**src/rtl/ram_loader.sv**
```systemverilog
// Boot-time program loader: byte stream -> big-endian 16-bit words -> consecutive RAM writes, CPU held meanwhile.
// Latency: 3 cycles per word minimum (high accept, low accept, write); done pulses 1 cycle after the last write.
// Backpressure: in_ready is high only in the four byte-accepting states; a stalled stream simply parks the FSM.
//
// Ports:
//   clk, rst          - clock, asynchronous active-low reset
//   start             - one-cycle load request, only honoured while idle
//   in_data/in_valid/in_ready - byte stream handshake (accept = in_valid && in_ready)
//   ram_address/ram_data/ram_wren - single-port RAM write side
//   cpu_hold, busy    - high for the whole load, including the done cycle
//   done              - one-cycle completion pulse
//   checksum          - XOR of every word written by the most recent load
module ram_loader #(
  parameter int                ADDR_W    = 16,
  parameter logic [ADDR_W-1:0] BASE_ADDR = '0
) (
  input  logic              clk,
  input  logic              rst,
  input  logic              start,
  input  logic [7:0]        in_data,
  input  logic              in_valid,
  output logic              in_ready,
  output logic [ADDR_W-1:0] ram_address,
  output logic [15:0]       ram_data,
  output logic              ram_wren,
  output logic              cpu_hold,
  output logic              busy,
  output logic              done,
  output logic [15:0]       checksum
);

  typedef enum logic [2:0] {
    S_IDLE    = 3'd0,
    S_LEN_HI  = 3'd1,
    S_LEN_LO  = 3'd2,
    S_DATA_HI = 3'd3,
    S_DATA_LO = 3'd4,
    S_WRITE   = 3'd5,
    S_DONE    = 3'd6
  } state_t;

  localparam logic [ADDR_W-1:0] ADDR_ONE = {{(ADDR_W-1){1'b0}}, 1'b1};

  state_t      state_q, state_nxt;
  logic [15:0] count_q;
  logic [15:0] len_q;
  logic [7:0]  hi_q;
  logic [15:0] count_inc;
  logic        accept;

  assign accept    = in_valid && in_ready;
  assign count_inc = count_q + 16'd1;
  assign cpu_hold  = busy;

  always_ff @(posedge clk or negedge rst) begin
    if (!rst) state_q <= S_IDLE;
    else      state_q <= state_nxt;
  end

  always_comb begin
    state_nxt = state_q;
    in_ready  = 1'b0;
    ram_wren  = 1'b0;
    busy      = 1'b1;
    done      = 1'b0;
    case (state_q)
      S_IDLE: begin
        busy = 1'b0;
        if (start) state_nxt = S_LEN_HI;
      end
      S_LEN_HI: begin
        in_ready = 1'b1;
        if (in_valid) state_nxt = S_LEN_LO;
      end
      S_LEN_LO: begin
        in_ready = 1'b1;
        // The length register only holds the high byte yet, so the
        // zero test uses the byte being accepted for the low half.
        if (in_valid) state_nxt = ({len_q[15:8], in_data} == 16'd0) ? S_DONE : S_DATA_HI;
      end
      S_DATA_HI: begin
        in_ready = 1'b1;
        if (in_valid) state_nxt = S_DATA_LO;
      end
      S_DATA_LO: begin
        in_ready = 1'b1;
        if (in_valid) state_nxt = S_WRITE;
      end
      S_WRITE: begin
        ram_wren  = 1'b1;
        state_nxt = (count_inc == len_q) ? S_DONE : S_DATA_HI;
      end
      S_DONE: begin
        done      = 1'b1;
        state_nxt = S_IDLE;
      end
      default: begin
        busy      = 1'b0;
        state_nxt = S_IDLE;
      end
    endcase
  end

  // Datapath: address/data/checksum are registers so they hold between
  // writes and stay stable after done until the next start.
  always_ff @(posedge clk or negedge rst) begin
    if (!rst) begin
      count_q     <= '0;
      len_q       <= '0;
      hi_q        <= '0;
      ram_address <= BASE_ADDR;
      ram_data    <= '0;
      checksum    <= '0;
    end else begin
      case (state_q)
        S_IDLE: begin
          if (start) begin
            count_q     <= '0;
            checksum    <= '0;
            ram_address <= BASE_ADDR;
          end
        end
        S_LEN_HI:  if (accept) len_q[15:8] <= in_data;
        S_LEN_LO:  if (accept) len_q[7:0]  <= in_data;
        S_DATA_HI: if (accept) hi_q        <= in_data;
        S_DATA_LO: if (accept) ram_data    <= {hi_q, in_data};
        S_WRITE: begin
          checksum    <= checksum ^ ram_data;
          ram_address <= ram_address + ADDR_ONE;  // wraps modulo 2^ADDR_W
          count_q     <= count_inc;
        end
        default: ;
      endcase
    end
  end

endmodule

```
**config.mk**
```make
export PLATFORM = asap7
export DESIGN_NAME = ram_loader
export DESIGN_NICKNAME = d
export VERILOG_FILES = /design/src/rtl/ram_loader.sv
export SDC_FILE = /design/constraint.sdc
export NUM_CORES = 1
export LEC_CHECK = 0
export ABC_AREA = 0
export BUFFER_PORTS_ARGS = -buffer_cell BUFx2_ASAP7_75t_R
export CAP_MARGIN = 20
export CORE_MARGIN = 1.5
export CORE_UTILIZATION = 45
export CORNER = BC
export CTS_CLUSTER_DIAMETER = 15
export DETAILED_ROUTE_END_ITERATION = 6
export PLACE_DENSITY = 0.63
export SYNTH_ARGS = -nofsm -noshare
export SYNTH_HDL_FRONTEND = slang
export SYNTH_SLANG_ARGS = --single-unit
```
**constraint.sdc**
```tcl
# times in ps, capacitances in fF
create_clock -name clk -period 290 [get_ports clk]
set_input_delay 14.5 -clock clk [delete_from_list [all_inputs] [get_ports clk]]
set_output_delay 14.5 -clock clk [all_outputs]
set_load 1 [all_outputs]
```
==> results of run 1 <==
layout make-up:
| cell class | instances | area (µm²) | area share (%) |
|---|---|---|---|
| Clock buffer | 10 | 1.15 | 1.30 |
| Tie cell | 91 | 3.98 | 4.50 |
| Multi-Input combinational cell | 341 | 33.8 | 38.3 |
| Tap cell | 94 | 2.74 | 3.10 |
| Clock inverter | 6 | 1.09 | 1.24 |
| Inverter | 70 | 3.06 | 3.46 |
| Sequential cell | 91 | 34.5 | 39.0 |
| Timing Repair Buffer | 106 | 8.09 | 9.15 |
final timing paths:
| kind | to | cells past startpoint | from |
|---|---|---|---|
| worst max-delay path | state_q[2] | 6 | count_q[4] |
| worst min-delay path | ram_data[7] | 4 | in_data[7] |
| worst max register to register | state_q[2] | 6 | count_q[4] |
| worst min register to register | count_q[13] | 1 | count_q[13] |
| max in group asynchronous | len_q[7] | 5 | rst |
| min in group asynchronous | hi_q[4] | 4 | rst |
placed cells by master, fill, tap and decap left out, drive strengths merged, types with 2 or more instances in the layout:
cell,netlist,routed
CKINVDC,0,2
NOR3,3,3
BUF,36,116
OA211,3,3
OAI21,16,16
AO32,5,5
NOR2,35,35
AND2,18,18
AO21,102,102
OR4,15,15
OA21,23,23
AND4,5,5
XOR2,9,9
AO221,3,3
XNOR2,10,10
NAND2,23,23
AOI21,2,2
DFFASRHQN,91,91
AND3,32,32
TIEHI,1,91
OR2,6,6
INV,70,74
OAI22,2,2
OR3,16,16
AOI211,2,2
OR5,6,6
worst reg2reg max path, stage delays in order (launching register included):
cell                     delay, ps
DFFASRHQNx1_ASAP7_75t_R         45
OR5x1_ASAP7_75t_R               59
OR3x1_ASAP7_75t_R               39
AO33x2_ASAP7_75t_R              34
OR5x1_ASAP7_75t_R               32
OR4x1_ASAP7_75t_R               33
AOI22x1_ASAP7_75t_R             13
metal layers:
| layer | part of all wire [%] | up-vias | GRT usage [%] |
|---|---|---|---|
| M1 | - | 2064 | - |
| M2 | 39 | 3061 | 18.4 |
| M3 | 48 | 320 | 15.4 |
| M4 | 8.4 | 63 | 1.81 |
| M5 | 4.0 | 0 | 2.40 |
| M6 | 0 | 0 | 0 |
| M7 | 0 | - | 0 |
power by group:
part / switching (mW) / internal (mW) / leakage (nW) / total, mW
Clock: 0.189 / 0.117 / 1.45 / 0.307
Combinational: 0.462 / 0.498 / 31.8 / 0.960
Sequential: 0.136 / 0.614 / 9.90 / 0.750
registers in the layout, indices dropped and copies added, names as in the netlist:
name,count
len_q,16
checksum,16
count_q,16
hi_q,8
ram_address,16
ram_data,16
state_q,3
per-stage QoR:
step           util (%)  hold slack (ps)  instances  total power, mW
6_report           54.5             2.57        809             2.02
5_1_grt            54.5            0.412        809             2.09
4_1_cts            54.5             1.13        809             2.02
3_3_place_gp       52.1             36.4        772             1.70
3_5_place_dp       52.1             36.4        772             1.71
2_1_floorplan         -            -2.40        629             1.53
kinds of logic after synthesis:
kind of cell / share of synthesized area (%)
AOI/OAI and AO/OA: 21.4
xor gates and xnor gates: 4.12
buffers and inverters: 7.91
DFF: 46.5
other: 0.0589
and+or+nand+nor: 20.0
what timing repair did:
action,CTS,global route
setup endpoints to repair,0,0
hold buffers,21,0
hold endpoints to repair,66,0
==> out/qor.log, run 1 <==
[sta] Max-slew headroom 65.2%
[die] initial standard-cell utilization of the core 45.7%
[synth] area share of the largest cell type after synthesis 46.5%
[worst_setup_path] critical path's most frequent cell OR5x1_ASAP7_75t_R
[synth] count of synthesis-stage warnings from yosys 1
[die] Die Width 15.8 µm
[status] outcome finished, final reports clean
[detailed_routing] number of detailed-routing iterations run before antenna repair 4
[min_path] type of the most critical hold path primary input to flip-flop
[clock_tree] CTS sink count 91
[detailed_routing] detailed-routing wirelength on M2 622 µm
[worst_setup_path] Critical-path top delay cell OR5x1_ASAP7_75t_R
[clock_tree] post-cts resize count 0
[global_routing] aggregate global routing overflow 0
[clock_tree] clock tree root driver cell BUFx4_ASAP7_75t_R
[detailed_routing] total via count after detailed routing 5508
[global_routing] global-route wire length before repair 2540 µm
[sta] post-layout worst setup margin 21.5 ps
[sta] Setup Total Neg Slack 0 ps
[clock_tree] CTS H-tree lvls 3
[global_routing] vias in the first global route 5041
[global_routing] pin count of the biggest net entering global routing 60
[clock_tree] maximum count of clock buffers along a single path 2
[final_layout] # diodes 0
[synth] post-synthesis area per instance 0.138 µm²
[synth] distinct cell type count of the synthesized netlist 33
[synth] Post-synth top cells 102 x AO21x1_ASAP7_75t_R, 91 x DFFASRHQNx1_ASAP7_75t_R, 70 x INVx1_ASAP7_75t_R
[clock_tree] total setup buffers inserted after CTS 0
[worst_setup_path] type of the worst setup path flip-flop to flip-flop
[final_layout] signed area change from the synthesized netlist to the final layout 19.1%
[die] floorplan core area 162 µm²
[synth] Mapped Area 74.3 µm²
[detailed_routing] mean routed wirelength per cell 1.97 µm
[detailed_routing] drt total wl 1590 µm
[worst_setup_path] crit path cell chain OR5x1 > OR3x1 > AO33x2 > OR5x1 > OR4x1 > AOI22x1
[placement] global placement routability congestion 0.560
[worst_setup_path] CP endpoint kind flip-flop
[die] number of rows created at floorplan 47
[final_layout] layout net count 722
[worst_setup_path] R2R Setup Slk 21 ps
[power_and_ir_drop] largest vdd supply drop 5.20 mV
[synth] most frequently used cell type in the post-synthesis netlist AO21x1_ASAP7_75t_R
[worst_setup_path] CP top delay family simple AND/OR/NAND/NOR gates
[power_and_ir_drop] leakage 43.1 nW
[synth] cell type contributing the most total cell area after synthesis DFFASRHQNx1_ASAP7_75t_R
[worst_setup_path] largest fanout on the critical path 11
[detailed_routing] total length of routed M4 wires 134 µm
[power_and_ir_drop] areal power density over the cells 22800 nW/µm²
[job] maxcap violations 0
[global_routing] GRT Overall Usage 7.78%
[synth] top post-synthesis cells by area DFFASRHQNx1_ASAP7_75t_R 46%, AO21x1_ASAP7_75t_R 12%, INVx1_ASAP7_75t_R 4.1%
[clock_tree] clock tree from TritonCTS built
[sta] hold violation total from the final report 0
[synth] sequential-to-total area share from yosys stat 46.5%
[detailed_routing] remaining design rule violation count 0
[placement] detailed-placement wirelength estimate 1110 µm
[synth] post-synthesis sequential element count 91
[placement] Port-buffer cells 64
[clock_tree] later-pin clock latency in the skew report 51 ps
[final_layout] post-route cell area 88.5 µm²
[sta] RSZ-0062 raised after global routing false
[worst_setup_path] Worst Path Required 325 ps
[synth] number of instances in the synthesized netlist 539
[sta] Least-Margin Pin Slew 111 ps
[detailed_routing] number of antenna-violating nets in the routed design 0
[detailed_routing] drt via density 6.81
[worst_setup_path] count of buffering cells on the critical path with inverters included 0
[detailed_routing] total M3 wirelength after detailed routing 771 µm
[final_layout] number of filler instances in the final layout 893
[placement] instance area after placement 84.7 µm²
[die] die height 15.8 µm
[final_layout] share of cells above drive strength 1 26.9%
[sta] ratio of final minimum period to clock period 92.6%
[sta] Final min period 269 ps
[synth] most frequently used flop master after synthesis DFFASRHQNx1_ASAP7_75t_R
[die] area enclosed by the die boundary 251 µm²
[clock_tree] clock-pin slew of the registers on the worst-case setup and hold paths 23 ps
[sta] final-report setup violation count 0
[clock_tree] number of buffers inserted during clock tree synthesis 9
[placement] worst setup timing slack at the placement stage 28.5 ps
[worst_setup_path] endpoint arrival time on the critical path 304 ps
[worst_setup_path] Setup crit start kind flip-flop
[sta] maximum clock frequency 3720 MHz
[sta] count of final max-slew check failures 0
[sta] skew final 3.90 ps
[detailed_routing] number of DRC markers in iteration 0 179
[die] count of pins on the block boundary 65
[synth] Synth async-reset ratio 100%
[worst_setup_path] delay of the slowest critical-path stage 59 ps
(Power assumes the default switching activity.)
==> inputs of run 2 (changes only) <==
Settings changed: CELL_PAD_IN_SITES_DETAIL_PLACEMENT set to 1, CELL_PAD_IN_SITES_GLOBAL_PLACEMENT set to 1, PLACE_DENSITY 0.63 to 0.75.
==> run 2 against run 1 <==
- fmax rose by 0.24%
- wire length rose by 5.5%
- largest power group unchanged
- clock power grew 4%
==> out/qor.log, run 2 (synthesis results as in run 1) <==
[final_layout] # diodes 0 [unchanged]
[sta] final-report setup violation count 0 [unchanged]
[status] outcome finished, final reports clean [unchanged]
[min_path] Worst Hold End ram_data[0] [was ram_data[7]]
[worst_setup_path] count of buffering cells on the critical path with inverters included 1 [was 0]
[worst_setup_path] Worst Path Required 325 ps [about the same]
[detailed_routing] number of detailed-routing iterations run before antenna repair 4 [unchanged]
[worst_setup_path] type of the worst setup path flip-flop to flip-flop [unchanged]
[power_and_ir_drop] largest vdd supply drop 4.90 mV [was 5.20 mV]
[final_layout] leading cell types in the layout, fill and taps excluded 102 x AO21x1_ASAP7_75t_R, 91 x DFFASRHQNx1_ASAP7_75t_R, 91 x TIEHIx1_ASAP7_75t_R, 85 x BUFx2_ASAP7_75t_R, 70 x INVx1_ASAP7_75t_R [unchanged]
[die] count of pins on the block boundary 65 [unchanged]
[sta] final hold slack 4.04 ps [was 2.57 ps]
[detailed_routing] mean routed wirelength per cell 2.08 µm [was 1.97 µm]
[min_path] type of the most critical hold path primary input to flip-flop [unchanged]
[worst_setup_path] Crit Reg-Reg Startpoint count_q[4] [unchanged]
[power_and_ir_drop] portion of total power attributed to sequential cells 37.5% [was 37.2%]
[worst_setup_path] Critical-path top delay cell DFFASRHQNx1_ASAP7_75t_R [was OR5x1_ASAP7_75t_R]
[power_and_ir_drop] switching power 0.785 mW [was 0.787 mW]
[power_and_ir_drop] combinational share of power 46.9% [was 47.6%]
[global_routing] aggregate global routing overflow 0 [unchanged]
[die] initial standard-cell utilization of the core 45.7% [unchanged]
[worst_setup_path] largest fanout on the critical path 9 [was 11]
[placement] detailed-placement wirelength estimate 1210 µm [was 1110 µm]
[detailed_routing] number of DRC markers in iteration 0 175 [was 179]
[sta] count of final max-slew check failures 0 [unchanged]
[sta] Setup Total Neg Slack 0 ps [unchanged]
[worst_setup_path] critical path's most frequent cell OR5x1_ASAP7_75t_R [unchanged]
[power_and_ir_drop] internal power of the cells 1.26 mW [was 1.23 mW]
[worst_setup_path] Reg2Reg Capture Point state_q[2] [unchanged]
[sta] ratio of final minimum period to clock period 92.4% [was 92.6%]
[clock_tree] clock tree root driver cell BUFx4_ASAP7_75t_R [unchanged]
[final_layout] layout net count 721 [was 722]
[global_routing] global-route wire length before repair 2680 µm [was 2540 µm]
[clock_tree] post-cts resize count 0 [unchanged]
[worst_setup_path] endpoint arrival time on the critical path 303 ps [was 304 ps]
[power_and_ir_drop] areal power density over the cells 23100 nW/µm² [was 22800 nW/µm²]
[min_path] hold path depth 4 [unchanged]
[worst_setup_path] CP endpoint kind flip-flop [unchanged]
[worst_setup_path] R2R Setup Slk 22 ps [was 21 ps]
[detailed_routing] drt total wl 1680 µm [was 1590 µm]
[sta] skew final 3.75 ps [was 3.90 ps]
[detailed_routing] number of antenna-violating nets in the routed design 0 [unchanged]
[detailed_routing] remaining design rule violation count 0 [unchanged]
[min_path] worst hold path startpoint in_data[0] [was in_data[7]]
[sta] Final min period 268 ps [was 269 ps]
[worst_setup_path] crit path cell chain OR5x1 > BUFx3 > OR3x1 > XNOR2x2 > OR5x1 > OR4x1 > AOI22x1 [was OR5x1 > OR3x1 > AO33x2 > OR5x1 > OR4x1 > AOI22x1]
[global_routing] vias in the first global route 5337 [was 5041]
[placement] global placement routability congestion 0.555 [was 0.560]
[power_and_ir_drop] switching portion of total power 38.5% [was 39.0%]
[placement] Port-buffer cells 64 [unchanged]
[final_layout] signed area change from the synthesized netlist to the final layout 18.9% [was 19.1%]
[detailed_routing] total via count after detailed routing 5534 [was 5508]
[clock_tree] CTS H-tree lvls 3 [unchanged]
[worst_setup_path] CP top delay family simple AND/OR/NAND/NOR gates [unchanged]
[power_and_ir_drop] leakage 43.2 nW [was 43.1 nW]
[global_routing] pin count of the biggest net entering global routing 46 [was 60]
[sta] maximum clock frequency 3730 MHz [was 3720 MHz]
[worst_setup_path] Setup crit start kind flip-flop [unchanged]
[sta] Least-Margin Pin Slew 124 ps [was 111 ps]
[final_layout] most common library cell in the layout ignoring fill and taps AO21x1_ASAP7_75t_R [unchanged]
[worst_setup_path] delay of the slowest critical-path stage 55 ps [was 59 ps]
[die] area enclosed by the die boundary 251 µm² [unchanged]
[final_layout] share of cells above drive strength 1 26.8% [was 26.9%]
[clock_tree] clock tree from TritonCTS built [unchanged]
[clock_tree] number of buffers inserted during clock tree synthesis 9 [unchanged]
[sta] RSZ-0062 raised after global routing false [unchanged]
[job] maxcap violations 0 [unchanged]
[clock_tree] clock-pin slew of the registers on the worst-case setup and hold paths 22 ps [was 23 ps]
[die] number of rows created at floorplan 47 [unchanged]
[clock_tree] maximum count of clock buffers along a single path 2 [unchanged]
[sta] hold violation total from the final report 0 [unchanged]
[power_and_ir_drop] Clock Power Share 15.6% [was 15.2%]
[global_routing] GRT Overall Usage 8.26% [was 7.78%]
[detailed_routing] drt via density 6.85 [was 6.81]
[die] die height 15.8 µm [unchanged]
[clock_tree] CTS sink count 91 [unchanged]
[clock_tree] later-pin clock latency in the skew report 50 ps [was 51 ps]
[worst_setup_path] Worst Reg2Reg Path Length in Cells 7 [was 6]
[die] floorplan core area 162 µm² [unchanged]
[die] Die Width 15.8 µm [unchanged]
[sta] Max-slew headroom 61.2% [was 65.2%]
## run 2: cell types whose count changed in the layout (fill, tap and decap cells not counted)
| cell | before | now |
|---|---|---|
| BUFx3_ASAP7_75t_R | 20 | 19 |
| BUFx6f_ASAP7_75t_R | 1 | 2 |
| BUFx12_ASAP7_75t_R | 1 | 2 |
| INVx4_ASAP7_75t_R | 1 | 0 |
| CKINVDCx6p67_ASAP7_75t_R | 2 | 1 |
## run 2: timing repair
| item | in CTS | in global routing |
|---|---|---|
| endpoints found under the setup margin | 0 | 0 |
| setup buffers | 0 | 0 |
| endpoints found under the hold margin | 64 | 0 |
| hold buffers | 20 | 0 |
## run 2: tightest hold or removal path, stage by stage
cell	delay, ps
BUFx2_ASAP7_75t_R	10
BUFx2_ASAP7_75t_R	15
AND2x2_ASAP7_75t_R	15
AO21x1_ASAP7_75t_R	12
## run 2: metrics by stage
| step | utilization [%] | instances | cell area [µm²] | setup slack, ps | total power, mW |
|---|---|---|---|---|---|
| global placement | 52.2 | 772 | 84.7 | 30.2 | 1.71 |
| global route | 54.4 | 808 | 88.3 | 15.4 | 2.12 |
| detailed placement | 52.2 | 772 | 84.7 | 27.0 | 1.73 |
| floorplan | - | 629 | 78.2 | 34.1 | 1.53 |
| finish | 54.4 | 808 | 88.3 | 22.1 | 2.04 |
| CTS | 54.4 | 808 | 88.3 | 22.9 | 2.05 |
## run 2: worst max path at each step
stage          depth (start not counted)  slack, ps          to        from
2_1_floorplan                          7         34  state_q[2]  count_q[2]
3_3_place_gp                           7         30  state_q[2]  count_q[4]
3_5_place_dp                           7         27  state_q[2]  count_q[4]
4_1_cts                                7         23  state_q[2]  count_q[4]
5_1_grt                                7         15  state_q[2]  count_q[4]
6_report                               7         22  state_q[2]  count_q[4]
## run 2: routing by layer
metal	global-route usage [%]	up-vias	part of all wire, %	wire length [µm]
M1	-	2063	-	-
M2	18.6	3125	38	641
M3	17.3	294	51	852
M4	1.87	52	7.7	130
M5	2.27	0	3.2	54
M6	0	0	0	0
M7	0	-	0	0
## run 2: layout make-up
| cell class | count | area, µm² |
|---|---|---|
| Fill cell | 1197 | 74.1 |
| Sequential cell | 91 | 34.5 |
| Inverter | 70 | 3.06 |
| Clock buffer | 12 | 1.46 |
| Clock inverter | 4 | 0.656 |
| Tie cell | 91 | 3.98 |
| Timing Repair Buffer | 105 | 8.08 |
| Multi-Input combinational cell | 341 | 33.8 |
| Tap cell | 94 | 2.74 |
## run 2: power groups by stage
stage                     clock network, mW  logic [mW]  registers, mW
after floorplan                           0       0.787          0.739
after detailed placement                  0       0.951          0.779
after CTS                             0.321       0.962          0.767
after global routing                  0.335        1.01          0.777
after global placement                    0       0.941          0.774
final                                 0.318       0.958          0.765
==> inputs of run 3 (changes only) <==
Settings changed: CORE_ASPECT_RATIO set to 1.5.
==> run 3 against run 2 <==
- wire length grew 2.6%
- register-to-register slack worse by 9.8 ps
- die area up 0.63%
- final area is 0.30% higher
- global-route usage is 0.14 points higher
- hold slack lost 0.70 ps
- sequential share of layout area decreased by 0.12 points
- combinational power about the same
- worst setup slack worse by 9.8 ps
- non-clock buffer count fell by 1
- critical endpoint unchanged
- highest routed layer unchanged
==> out/qor.log, run 3 (synthesis results as in run 1) <==
[global_routing] GRT Overall Usage 8.40% [was 8.26%]
[placement] detailed-placement wirelength estimate 1220 µm [was 1210 µm]
[global_routing] aggregate global routing overflow 0 [unchanged]
[placement] worst setup timing slack at the placement stage 17.4 ps [was 27.0 ps]
[clock_tree] maximum count of clock buffers along a single path 2 [unchanged]
[status] outcome finished, final reports clean [unchanged]
[worst_setup_path] CP endpoint kind flip-flop [unchanged]
[final_layout] leading cell types in the layout, fill and taps excluded 102 x AO21x1_ASAP7_75t_R, 91 x DFFASRHQNx1_ASAP7_75t_R, 91 x TIEHIx1_ASAP7_75t_R, 84 x BUFx2_ASAP7_75t_R, 70 x INVx1_ASAP7_75t_R [was 102 x AO21x1_ASAP7_75t_R, 91 x DFFASRHQNx1_ASAP7_75t_R, 91 x TIEHIx1_ASAP7_75t_R, 85 x BUFx2_ASAP7_75t_R, 70 x INVx1_ASAP7_75t_R]
[worst_setup_path] largest fanout on the critical path 10 [was 9]
[die] Die Width 13.5 µm [was 15.8 µm]
[clock_tree] clock-pin slew of the registers on the worst-case setup and hold paths 22 ps [about the same]
[clock_tree] later-pin clock latency in the skew report 50 ps [about the same]
[clock_tree] CTS H-tree lvls 3 [unchanged]
[detailed_routing] drt via density 6.61 [was 6.85]
[final_layout] layout net count 720 [was 721]
[sta] count of final max-slew check failures 0 [unchanged]
[final_layout] share of cells above drive strength 1 26.6% [was 26.8%]
[global_routing] pin count of the biggest net entering global routing 63 [was 46]
[worst_setup_path] delay of the slowest critical-path stage 59 ps [was 55 ps]
[global_routing] global-route wire length before repair 2740 µm [was 2680 µm]
[die] floorplan core area 161 µm² [was 162 µm²]
[job] maxcap violations 0 [unchanged]
[die] number of rows created at floorplan 57 [was 47]
[sta] ratio of final minimum period to clock period 95.7% [was 92.4%]
[min_path] type of the most critical hold path primary input to asynchronous set/reset pin [was primary input to flip-flop]
[sta] maximum clock frequency 3600 MHz [was 3730 MHz]
[clock_tree] clock tree from TritonCTS built [unchanged]
[worst_setup_path] CP top delay family simple AND/OR/NAND/NOR gates [unchanged]
[sta] RSZ-0062 raised after global routing false [unchanged]
[clock_tree] clock tree root driver cell BUFx4_ASAP7_75t_R [unchanged]
[sta] skew final 4.07 ps [was 3.75 ps]
[placement] global placement routability congestion 0.540 [was 0.555]
[final_layout] signed area change from the synthesized netlist to the final layout 19.3% [was 18.9%]
[power_and_ir_drop] largest vdd supply drop 5.84 mV [was 4.90 mV]
[worst_setup_path] critical path's most frequent cell OR5x1_ASAP7_75t_R [unchanged]
[power_and_ir_drop] switching portion of total power 39.1% [was 38.5%]
[worst_setup_path] Setup crit start kind flip-flop [unchanged]
[final_layout] # diodes 0 [unchanged]
[final_layout] area occupied by registers 34.5 µm² [unchanged]
[power_and_ir_drop] leakage 42.8 nW [was 43.2 nW]
[worst_setup_path] Worst Path Required 324 ps [was 325 ps]
[power_and_ir_drop] Clock Power Share 14.3% [was 15.6%]
[sta] Max-slew headroom 62.1% [was 61.2%]
[global_routing] vias in the first global route 5362 [was 5337]
[final_layout] Multi-input gate area 33.8 µm² [unchanged]
[final_layout] number of filler instances in the final layout 1195 [was 1197]
[detailed_routing] total via count after detailed routing 5463 [was 5534]
[sta] hold violation total from the final report 0 [unchanged]
[detailed_routing] mean routed wirelength per cell 2.08 µm [about the same]
[sta] Setup Total Neg Slack 0 ps [unchanged]
[die] initial standard-cell utilization of the core 46.1% [was 45.7%]
[clock_tree] CTS sink count 91 [unchanged]
[detailed_routing] number of antenna-violating nets in the routed design 0 [unchanged]
[worst_setup_path] type of the worst setup path flip-flop to flip-flop [unchanged]
[placement] Port-buffer cells 64 [unchanged]
[power_and_ir_drop] areal power density over the cells 22600 nW/µm² [was 23100 nW/µm²]
[worst_setup_path] Critical-path top delay cell OR5x1_ASAP7_75t_R [was DFFASRHQNx1_ASAP7_75t_R]
[sta] Final min period 278 ps [was 268 ps]
[sta] final-report setup violation count 0 [unchanged]
[final_layout] most common library cell in the layout ignoring fill and taps AO21x1_ASAP7_75t_R [unchanged]
[power_and_ir_drop] switching power 0.784 mW [was 0.785 mW]
[detailed_routing] number of DRC markers in iteration 0 173 [was 175]
[worst_setup_path] endpoint arrival time on the critical path 311 ps [was 303 ps]
[power_and_ir_drop] combinational share of power 47.7% [was 46.9%]
[detailed_routing] drt total wl 1720 µm [was 1680 µm]
[die] area enclosed by the die boundary 253 µm² [was 251 µm²]
[sta] Least-Margin Pin Slew 121 ps [was 124 ps]
[power_and_ir_drop] Final Total Pwr 2.00 mW [was 2.04 mW]
[power_and_ir_drop] internal power of the cells 1.22 mW [was 1.26 mW]
[clock_tree] number of buffers inserted during clock tree synthesis 9 [unchanged]
[die] count of pins on the block boundary 65 [unchanged]
[power_and_ir_drop] portion of total power attributed to sequential cells 38.0% [was 37.5%]
[detailed_routing] number of detailed-routing iterations run before antenna repair 4 [unchanged]
[sta] post-layout worst setup margin 12.3 ps [was 22.1 ps]
[worst_setup_path] count of buffering cells on the critical path with inverters included 0 [was 1]
[die] die height 18.7 µm [was 15.8 µm]
[worst_setup_path] crit path cell chain OR5x1 > OR3x1 > AO33x2 > OR5x1 > OR4x1 > AOI22x1 [was OR5x1 > BUFx3 > OR3x1 > XNOR2x2 > OR5x1 > OR4x1 > AOI22x1]
[detailed_routing] remaining design rule violation count 0 [unchanged]
-- run 3: cell type report --
cell class	count	share of cell area, %
clock buffer	10	1.23
sequential	91	38.9
tap	114	3.75
multi-input combinational	341	38.2
timing repair buffer	104	9.02
inverter	70	3.46
clock inverter	6	0.889
tie	91	4.49
-- run 3: power by group through the flow --
| stage | registers (mW) | clock network [mW] | logic, mW |
|---|---|---|---|
| after global routing | 0.773 | 0.301 | 1.00 |
| after detailed placement | 0.774 | 0 | 0.952 |
| final | 0.762 | 0.285 | 0.955 |
| after CTS | 0.762 | 0.288 | 0.962 |
| after global placement | 0.768 | 0 | 0.939 |
| after floorplan | 0.739 | 0 | 0.787 |
-- run 3: path summary, 6_finish.rpt --
check | cells after the start | endpoint | slack [ps] | start
worst max-delay path | 6 | state_q[2] | 12 | count_q[4]
worst min-delay path | 4 | checksum[7] | 3 | rst
worst max register to register | 6 | state_q[2] | 12 | count_q[4]
worst min register to register | 1 | count_q[13] | 47 | count_q[13]
max in group asynchronous | 4 | len_q[0] | 248 | rst
min in group clk | 4 | ram_data[2] | 4 | in_data[2]
-- run 3: repair_timing --
action / in CTS / in global routing
hold buffers: 19 / 1
endpoints found under the hold margin: 63 / 5
gates resized for setup: 0 / 0
setup buffers: 0 / 0
-- run 3: tightest hold or removal path, stage by stage --
cell and delay [ps]:
BUFx2_ASAP7_75t_R 10, BUFx2_ASAP7_75t_R 11, BUFx2_ASAP7_75t_R 16, BUFx6f_ASAP7_75t_R 27
-- run 3: stage by stage --
step | hold WS (ps) | cells | area, µm² | utilization (%)
after floorplan | -2.40 | 629 | 78.2 | -
after global placement | 34.8 | 791 | 85.2 | 52.9
after detailed placement | 34.5 | 791 | 85.2 | 52.9
after CTS | 1.10 | 826 | 88.5 | 54.9
after global routing | 0.991 | 827 | 88.6 | 54.9
final | 3.34 | 827 | 88.6 | 54.9
-- run 3: per-layer routing --
metal / wire, µm / vias to the layer above / track usage, % / part of all wire, %
M3: 950 / 237 / 19.1 / 55
M4: 115 / 47 / 2.18 / 6.7
M7: 0 / - / 0 / 0
M2: 600 / 3119 / 17.2 / 35
M6: 0 / 0 / 0 / 0
M5: 54 / 0 / 2.04 / 3.1
M1: - / 2060 / - / -
